File: src/rtl/be8_pkg.sv
// Shared definitions for the be8 CPU slice: bus widths, arbiter state encoding
// and a small saturating-counter helper.
package be8_pkg;

  localparam int RAM_AW = 4;
  localparam int DW     = 8;

  typedef enum logic [1:0] {
    ARB_IDLE  = 2'd0,
    ARB_GRANT = 2'd1,
    ARB_ACK   = 2'd2
  } arb_state_e;

  // Three-bit increment that sticks at its maximum value.
  function automatic logic [2:0] sat_inc3(input logic [2:0] value);
    logic [2:0] result;
    if (value == 3'd7) begin
      result = value;
    end else begin
      result = value + 3'd1;
    end
    return result;
  endfunction

endpackage

File: src/rtl/ram_arbiter_if.sv
// Host-side four-phase access port into the shared program/data RAM.
interface ram_arbiter_if;
  import be8_pkg::*;

  logic              host_req;
  logic              host_we;
  logic [RAM_AW-1:0] host_addr;
  logic [DW-1:0]     host_wdata;
  logic              host_ack;
  logic [DW-1:0]     host_rdata;

  // The host (loader / debugger) drives requests.
  modport master (
    output host_req, host_we, host_addr, host_wdata,
    input  host_ack, host_rdata
  );

  // The arbiter answers them.
  modport slave (
    input  host_req, host_we, host_addr, host_wdata,
    output host_ack, host_rdata
  );

endinterface

File: src/rtl/ram_arbiter.sv
// Arbitrates the 16-byte RAM between the CPU microcode path and the host port.
// Owns the MAR, only grants the host at instruction boundaries (T0), freezes the
// CPU through HOLD, and enforces a minimum number of CPU instructions between
// host accesses unless the CPU is halted.
module ram_arbiter
  import be8_pkg::*;
#(
  parameter int MIN_CPU_INSTR = 1
) (
  input  logic              CLK,
  input  logic              RESETn,
  input  logic              T0,
  input  logic              HLT,
  input  logic              MIn,
  input  logic              RI,
  input  logic [DW-1:0]     BUS,
  output logic              HOLD,
  ram_arbiter_if.slave      host,
  output logic [RAM_AW-1:0] ram_addr,
  output logic              ram_we,
  output logic [DW-1:0]     ram_wdata,
  input  logic [DW-1:0]     ram_rdata
);

  localparam logic [2:0] MIN_CNT = 3'(MIN_CPU_INSTR);

  arb_state_e        state_r;
  arb_state_e        next_s;
  logic [RAM_AW-1:0] mar_r;
  logic              req_we_r;
  logic [RAM_AW-1:0] req_addr_r;
  logic [DW-1:0]     req_wdata_r;
  logic [2:0]        fair_cnt_r;
  logic              t0_prev_r;
  logic              hold_r;
  logic              ack_r;
  logic [DW-1:0]     rdata_r;
  logic              fair_ok_s;
  logic              grant_s;
  logic              release_s;
  logic              instr_start_s;

  assign fair_ok_s     = (fair_cnt_r >= MIN_CNT);
  assign instr_start_s = T0 && !t0_prev_r;
  assign grant_s       = (state_r == ARB_IDLE) && (next_s == ARB_GRANT);
  assign release_s     = (state_r == ARB_ACK) && (next_s == ARB_IDLE);

  assign HOLD            = hold_r;
  assign host.host_ack   = ack_r;
  assign host.host_rdata = rdata_r;

  // State register.
  always_ff @(posedge CLK or negedge RESETn) begin
    if (!RESETn) begin
      state_r <= ARB_IDLE;
    end else begin
      state_r <= next_s;
    end
  end

  // Next-state decode and RAM port steering (CPU path unless the host owns GRANT).
  always_comb begin
    next_s    = state_r;
    ram_addr  = mar_r;
    ram_we    = RI;
    ram_wdata = BUS;
    case (state_r)
      ARB_IDLE: begin
        if (host.host_req && T0 && (fair_ok_s || HLT)) begin
          next_s = ARB_GRANT;
        end else begin
          next_s = ARB_IDLE;
        end
      end
      ARB_GRANT: begin
        next_s    = ARB_ACK;
        ram_addr  = req_addr_r;
        ram_we    = req_we_r;
        ram_wdata = req_wdata_r;
      end
      ARB_ACK: begin
        if (!host.host_req) begin
          next_s = ARB_IDLE;
        end else begin
          next_s = ARB_ACK;
        end
      end
      default: begin
        next_s = ARB_IDLE;
      end
    endcase
  end

  // MAR: loaded by the CPU only while it is not frozen (the grant edge still counts as running).
  always_ff @(posedge CLK or negedge RESETn) begin
    if (!RESETn) begin
      mar_r <= 4'h0;
    end else if ((state_r == ARB_IDLE) && !MIn) begin
      mar_r <= BUS[RAM_AW-1:0];
    end
  end

  // Capture the host request at the grant decision so the host may change its lines afterwards.
  always_ff @(posedge CLK or negedge RESETn) begin
    if (!RESETn) begin
      req_we_r    <= 1'b0;
      req_addr_r  <= 4'h0;
      req_wdata_r <= 8'h00;
    end else if (grant_s) begin
      req_we_r    <= host.host_we;
      req_addr_r  <= host.host_addr;
      req_wdata_r <= host.host_wdata;
    end
  end

  // Previous-edge T0, used to detect the start of each CPU instruction.
  always_ff @(posedge CLK or negedge RESETn) begin
    if (!RESETn) begin
      t0_prev_r <= 1'b1;
    end else begin
      t0_prev_r <= T0;
    end
  end

  // Fairness counter: cleared on host release, counts instruction starts, saturates at 7.
  always_ff @(posedge CLK or negedge RESETn) begin
    if (!RESETn) begin
      fair_cnt_r <= 3'd7;
    end else if (release_s) begin
      fair_cnt_r <= 3'd0;
    end else if (instr_start_s) begin
      fair_cnt_r <= sat_inc3(fair_cnt_r);
    end
  end

  // HOLD and acknowledge follow the state the arbiter is entering.
  always_ff @(posedge CLK or negedge RESETn) begin
    if (!RESETn) begin
      hold_r <= 1'b0;
      ack_r  <= 1'b0;
    end else begin
      hold_r <= (next_s != ARB_IDLE);
      ack_r  <= (next_s == ARB_ACK);
    end
  end

  // Read data captured on GRANT exit for reads; held until the next read completes.
  always_ff @(posedge CLK or negedge RESETn) begin
    if (!RESETn) begin
      rdata_r <= 8'h00;
    end else if ((state_r == ARB_GRANT) && !req_we_r) begin
      rdata_r <= ram_rdata;
    end
  end

endmodule

File: src/flat_wrapper.sv
// flat-port wrapper written by rule: the top's interface ports become plain ports
module ram_arbiter_flat import be8_pkg::*;
#(
  parameter int MIN_CPU_INSTR = 1
)
  (CLK, RESETn, T0, HLT, MIn, RI, BUS, HOLD, ram_addr, ram_we, ram_wdata, ram_rdata, host_host_req, host_host_we, host_host_addr, host_host_wdata, host_host_ack, host_host_rdata);
  ram_arbiter_if host_i ();
  input  logic CLK;
  input  logic RESETn;
  input  logic T0;
  input  logic HLT;
  input  logic MIn;
  input  logic RI;
  input  logic [DW-1:0] BUS;
  output logic HOLD;
  output logic [RAM_AW-1:0] ram_addr;
  output logic ram_we;
  output logic [DW-1:0] ram_wdata;
  input  logic [DW-1:0] ram_rdata;
  input wire logic [$bits(host_i.host_req)-1:0] host_host_req;
  input wire logic [$bits(host_i.host_we)-1:0] host_host_we;
  input wire logic [$bits(host_i.host_addr)-1:0] host_host_addr;
  input wire logic [$bits(host_i.host_wdata)-1:0] host_host_wdata;
  output wire logic [$bits(host_i.host_ack)-1:0] host_host_ack;
  output wire logic [$bits(host_i.host_rdata)-1:0] host_host_rdata;
  assign host_i.host_req = host_host_req;
  assign host_i.host_we = host_host_we;
  assign host_i.host_addr = host_host_addr;
  assign host_i.host_wdata = host_host_wdata;
  assign host_host_ack = host_i.host_ack;
  assign host_host_rdata = host_i.host_rdata;
  ram_arbiter #(.MIN_CPU_INSTR(MIN_CPU_INSTR)) u_core (.CLK(CLK), .RESETn(RESETn), .T0(T0), .HLT(HLT), .MIn(MIn), .RI(RI), .BUS(BUS), .HOLD(HOLD), .host(host_i), .ram_addr(ram_addr), .ram_we(ram_we), .ram_wdata(ram_wdata), .ram_rdata(ram_rdata));
endmodule
File: config.mk
export PLATFORM = ihp-sg13g2
export DESIGN_NAME = ram_arbiter_flat
export DESIGN_NICKNAME = d
export VERILOG_FILES = /design/src/rtl/be8_pkg.sv /design/src/rtl/ram_arbiter_if.sv /design/src/rtl/ram_arbiter.sv /design/src/flat_wrapper.sv
export SDC_FILE = /design/constraint.sdc
export NUM_CORES = 1
export LEC_CHECK = 0
export ABC_AREA = 0
export ABC_CLOCK_PERIOD_IN_PS = 2200
export CORE_MARGIN = 22
export CORE_UTILIZATION = 36
export CTS_CLUSTER_SIZE = 5
export DETAILED_ROUTE_END_ITERATION = 12
export DONT_BUFFER_PORTS = 1
export REMOVE_ABC_BUFFERS = 1
export SLEW_MARGIN = 20
export SYNTH_ARGS = -nofsm -noshare
export SYNTH_HDL_FRONTEND = slang
export SYNTH_SLANG_ARGS = --single-unit
File: constraint.sdc
create_clock -name CLK -period 2.2 [get_ports CLK]
set_input_delay 0.11 -clock CLK [delete_from_list [all_inputs] [get_ports CLK]]
set_output_delay 0.11 -clock CLK [all_outputs]
set_load 0.02 [all_outputs]
==> impl_metrics.toml, run 1 <==
[outcome]
status = "complete, but fails checks"
violations = "fanout limit"

[timing]
setup_viol = 0
min_period_ps = 1490
fin_ws_ps = 708
maxSlewViolCount = 0
worst_pin_slew_ps = 448
fin_tns_setup_ps = 0
min_period_over_period = 0.678
drv_fanout = 1
rsz0062_at_grt = "false"
hold_viol = 0
maxSlewHeadroom = 0.821
fmax_ghz = 0.670
clock_skew_ps = 4.32

[power_and_ir_drop]
combPwrFrac = 0.174
p_clk_frac = 0.148
p_sw_mw = 0.408
p_seq_frac = 0.678
switching_share = 0.219
p_int_mw = 1.46
totalPowerFinal_mw = 1.86
p_leak_nw = 254
powerDensity_nw_per_um2 = 652
ir_worst_vdd_v = 0.00340

[cells_and_area]
antenna_cells = 0
layout-drive-gt1-share = 0.0794
finalNetCount = 164
fillCellCount = 382
design_area_um2 = 2860
area_delta_synth_final_pct = 13.1
mostFrequentLayoutCell = "mux2_1"
layout_common_cells = "mux2_1, dfrbpq_1, dlygate4sd3_1"
fin_util = 0.431

[detailed_routing]
route.detailed.drc = 0
wl_per_cell_um = 40.9
drt-total-wl_um = 5160
dr_total_vias = 810
dr.pass1.iters = 4
vias_per_cell = 6.43
first_iter_violations = 19
antenna_left = 0

[clocking]
cts_resized = 0
cts_buffers = 9
cts.htree.levels = 3
cts_tree = "built"
cts_max_path_buffers = 2
cts_hold_buf = 3
root_buffer = "buf_4"
clkLatencyLatePin_ps = 220
cts.sinks = 32
cts_setup_buffers = 0
cts.clk_slew.worst_paths_ps = 40

[synth]
synthDistinctLibCells = 18
synthesis.instances = 101
synth_comb_area_leader = "multiplexers"
yosys_warnings = 1
syn-cell-area_um2 = 2530
synth_xor_area_frac = 0
synth-simple-area-share = 0.0617
synth_compound_area_frac = 0.0151
synth-seq-area-share = 0.620
synth_seq_cells = 32
muxShareOfSynthArea = 0.266
synth.avg_cell_area_um2 = 25.0

[die]
die_area_um2 = 16300
num_rows = 21
taps = 0
start_util = 0.381
io_pins = 59
die_w_um = 128
die_y_um = 128
core_um2 = 6630

[global_route]
grt-ovfl-total = 0
grt_start_max_net_pins = 17
grt_use_total = 0.0434
grt_pass1_vias = 848
grt_pass1_wl_um = 6940
grt_antenna_before_repair = 0

[placement]
io_buffer_count = 0
post-dp-hpwl_um = 3970
gp_congestion = 0.567
post_dp_cell_area_um2 = 2500
pre_cts_slack_ps = 921

[setup_path]
cp-end-kind = "output pin"
crit_type = "reg2out"
critPathLaunchType = "flop"
crit_fanout = 6
arrival_ps = 1380
crit_required_ps = 2090

[flow_run]
max-cap-violations = 0

[worst_hold_path]
worstHoldPathType = "in2reg"
## area by class of cell
| type | instances | area [um^2] | share of cell area |
|---|---|---|---|
| Inverter | 6 | 32.7 | 0.0114 |
| Timing Repair Buffer | 20 | 263 | 0.0920 |
| Clock buffer | 9 | 131 | 0.0457 |
| Sequential cell | 32 | 1570 | 0.548 |
| Multi-Input combinational cell | 59 | 865 | 0.303 |
## critical path, cell delays in order, from the launching register on
cell and delay, ps:
dfrbpq_1 280, nand2b_1 210, buf_1 190, buf_1 210, mux2_1 270
## cell families (layout without fill, tap and decap cells)
family / Yosys count / in the layout
buffers and inverters: 10 / 35
AO/OA/AOI/OAI: 4 / 4
multiplexers: 37 / 37
flip-flops: 32 / 32
AND/OR/NAND/NOR: 18 / 18
## flip-flops by register name, summed over array words and instances, names as in the netlist
signal                  count
u_core.req_addr_r           4
u_core.host.host_ack        1
u_core.host.host_rdata      8
u_core.mar_r                4
u_core.t0_prev_r            1
u_core.HOLD                 1
u_core.state_r              1
u_core.fair_cnt_r           3
u_core.req_wdata_r          8
u_core.req_we_r             1
## synthesized netlist by cell type (all sizes together)
cell | count | share of area
a21oi | 1 | 0.0036
a22oi | 1 | 0.0043
buf | 4 | 0.024
dfrbpq | 32 | 0.62
inv | 6 | 0.013
mux2 | 37 | 0.27
nand2 | 6 | 0.017
nand2b | 2 | 0.0072
nand3 | 1 | 0.0036
nand3b | 1 | 0.0050
nand4 | 2 | 0.0086
nor2 | 4 | 0.013
nor2b | 1 | 0.0036
nor3 | 1 | 0.0036
o21ai | 2 | 0.0072
## metal layers
| metal | GRT usage | wire, um | share of wire |
|---|---|---|---|
| Metal2 | 0.0971 | 2650 | 0.51 |
| Metal3 | 0.0785 | 2480 | 0.48 |
| Metal4 | 0 | 20 | 0.0039 |
| Metal5 | 0 | 0 | 0 |
## worst paths after layout
| kind | startpoint | endpoint | slack, ps | cells after the start |
|---|---|---|---|---|
| max in group asynchronous | RESETn | u_core.req_wdata_r[6] | 1260 | 3 |
| hold reg to reg | u_core.req_wdata_r[7] | u_core.req_wdata_r[7] | 320 | 1 |
| hold / removal | host_host_we | u_core.req_we_r | 20 | 1 |
| setup reg to reg | u_core.host.host_ack | u_core.host.host_rdata[4] | 980 | 4 |
| setup / recovery | u_core.host.host_ack | ram_addr[0] | 710 | 4 |
| min in group asynchronous | RESETn | u_core.req_wdata_r[7] | 390 | 1 |
## power by group through the flow
stage	registers (mW)	logic, mW	clock network (mW)
2_1_floorplan	1.24	0.259	0
3_3_place_gp	1.27	0.295	0
3_5_place_dp	1.28	0.308	0
4_1_cts	1.27	0.316	0.283
5_1_grt	1.29	0.352	0.304
6_report	1.26	0.324	0.276
## stage by stage
stage	hold WS [ps]	instances
after floorplan	161	97
after detailed placement	165	102
after global routing	-2.50	126
final	16.0	126
after CTS	0.893	114
after global placement	166	102
No activity file was read; power rests on OpenSTA's default activity.
==> run 2: changes to the inputs <==
ABC_CLOCK_PERIOD_IN_PS = 1200   (was 2200)
clock period = 1.2 ns   (was 2.2 ns; I/O delays follow)
==> impl_metrics.toml, run 2 (synthesized netlist as in run 1, its figures left out) <==
[outcome]
status = "finished clean"

[timing]
maxSlewHeadroom = 0.904
maxSlewViolCount = 0
fmax_ghz = 0.944
min_period_over_period = 0.883
fin_ws_ps = 141
worst_pin_slew_ps = 240
setup_viol = 0
rsz0062_at_grt = "false"
fin_tns_setup_ps = 0
hold_viol = 0
clock_skew_ps = 6.24
min_period_ps = 1060
drv_fanout = 0

[power_and_ir_drop]
switching_share = 0.224
p_clk_frac = 0.149
ir_worst_vdd_v = 0.00371
p_seq_frac = 0.662
p_leak_nw = 242
combPwrFrac = 0.188
p_sw_mw = 0.782
p_int_mw = 2.71
powerDensity_nw_per_um2 = 1100

[cells_and_area]
finalNetCount = 188
area_delta_synth_final_pct = 25.6
mostFrequentLayoutCell = "mux2_1"
layout_common_cells = "mux2_1, dfrbpq_1, dlygate4sd3_1"
layout-drive-gt1-share = 0.0867
fin_util = 0.479
antenna_cells = 0

[setup_path]
cp_cell_sequence = "nand2b_1 > buf_1 > mux2_1"
crit_required_ps = 1140
slowest_delay_ps = 230
crit_fanout = 4
critPathLaunchType = "flop"
crit_buf_inv = 1
worst_path_dominant_cell_family = "multiplexers"
arrival_ps = 1000
critPathSlowestCell = "mux2_1"
crit_type = "reg2out"
cp-end-kind = "output pin"

[detailed_routing]
route.metal4.wl_um = 33
route.detailed.drc = 0
wl_metal3_um = 2500
wl_metal2_um = 3020
wl_per_cell_um = 37.0
antenna_left = 0
dr.pass1.iters = 3
vias_per_cell = 5.94
drt-total-wl_um = 5550
first_iter_violations = 30
dr_total_vias = 891

[placement]
pre_cts_slack_ps = 191
gp_congestion = 0.568
io_buffer_count = 0
post-dp-hpwl_um = 3840

[flow_run]
max-cap-violations = 0

[die]
die_y_um = 128
taps = 0
io_pins = 59
core_um2 = 6630
die_w_um = 128
num_rows = 21
start_util = 0.381
die_area_um2 = 16300

[global_route]
grt-ovfl-total = 0
grt_start_max_net_pins = 33
grt_use_total = 0.0487
grt_pass1_vias = 1031
grt_pass1_wl_um = 7980
grt_antenna_before_repair = 0

[worst_hold_path]
worstHoldPathType = "in2reg"

[clocking]
root_buffer = "buf_4"
clkLatencyLatePin_ps = 220
cts_max_path_buffers = 2
cts.clk_slew.worst_paths_ps = 40
cts.htree.levels = 3
cts_buffers = 9
cts_tree = "built"
cts.sinks = 32
run 2: area by class of cell:
| cell class | count | area (um^2) |
|---|---|---|
| clock buffer | 9 | 131 |
| fill | 360 | 3450 |
| inverter | 6 | 32.7 |
| multi-input combinational | 59 | 865 |
| sequential | 32 | 1570 |
| timing repair buffer | 44 | 579 |
run 2: path summary, 6_finish.rpt:
check	startpoint	endpoint	slack [ps]	cells after the start
hold / removal	MIn	u_core.mar_r[0]	30	2
setup / recovery	u_core.state_r[0]	ram_wdata[3]	140	3
max in group asynchronous	RESETn	u_core.mar_r[2]	150	4
hold reg to reg	u_core.req_addr_r[2]	u_core.req_addr_r[2]	320	1
min in group asynchronous	RESETn	u_core.state_r[0]	470	2
setup reg to reg	u_core.fair_cnt_r[1]	u_core.req_wdata_r[2]	200	4
run 2: per-stage QoR:
step	power (mW)	hold slack [ps]	cell area (um^2)	std cells
finish	3.49	26.6	3180	150
detailed placement	2.91	116	2530	106
global placement	2.88	114	2530	106
global route	3.65	20.5	3180	150
CTS	3.50	11.0	3120	143
floorplan	2.74	111	2470	97
run 2: timing repair:
item                                    in CTS  in global routing
endpoints found under the setup margin       0                  2
gates resized for setup                      0                  1
hold buffers                                28                  0
setup buffers                                0                  2
hold endpoints to repair                    61                  0
run 2: power groups by stage:
stage               clock network, mW  registers (mW)  logic, mW
floorplan                           0            2.26      0.476
global placement                    0            2.32      0.560
detailed placement                  0            2.33      0.575
CTS                             0.531            2.32      0.651
global route                    0.572            2.36      0.721
finish                          0.522            2.31      0.657
run 2: layer usage:
metal	GRT usage	part of all wire	vias to the layer above
Metal1	-	-	478
Metal5	0	0	-
Metal4	0	0.0059	0
Metal3	0.0790	0.45	4
Metal2	0.121	0.54	409
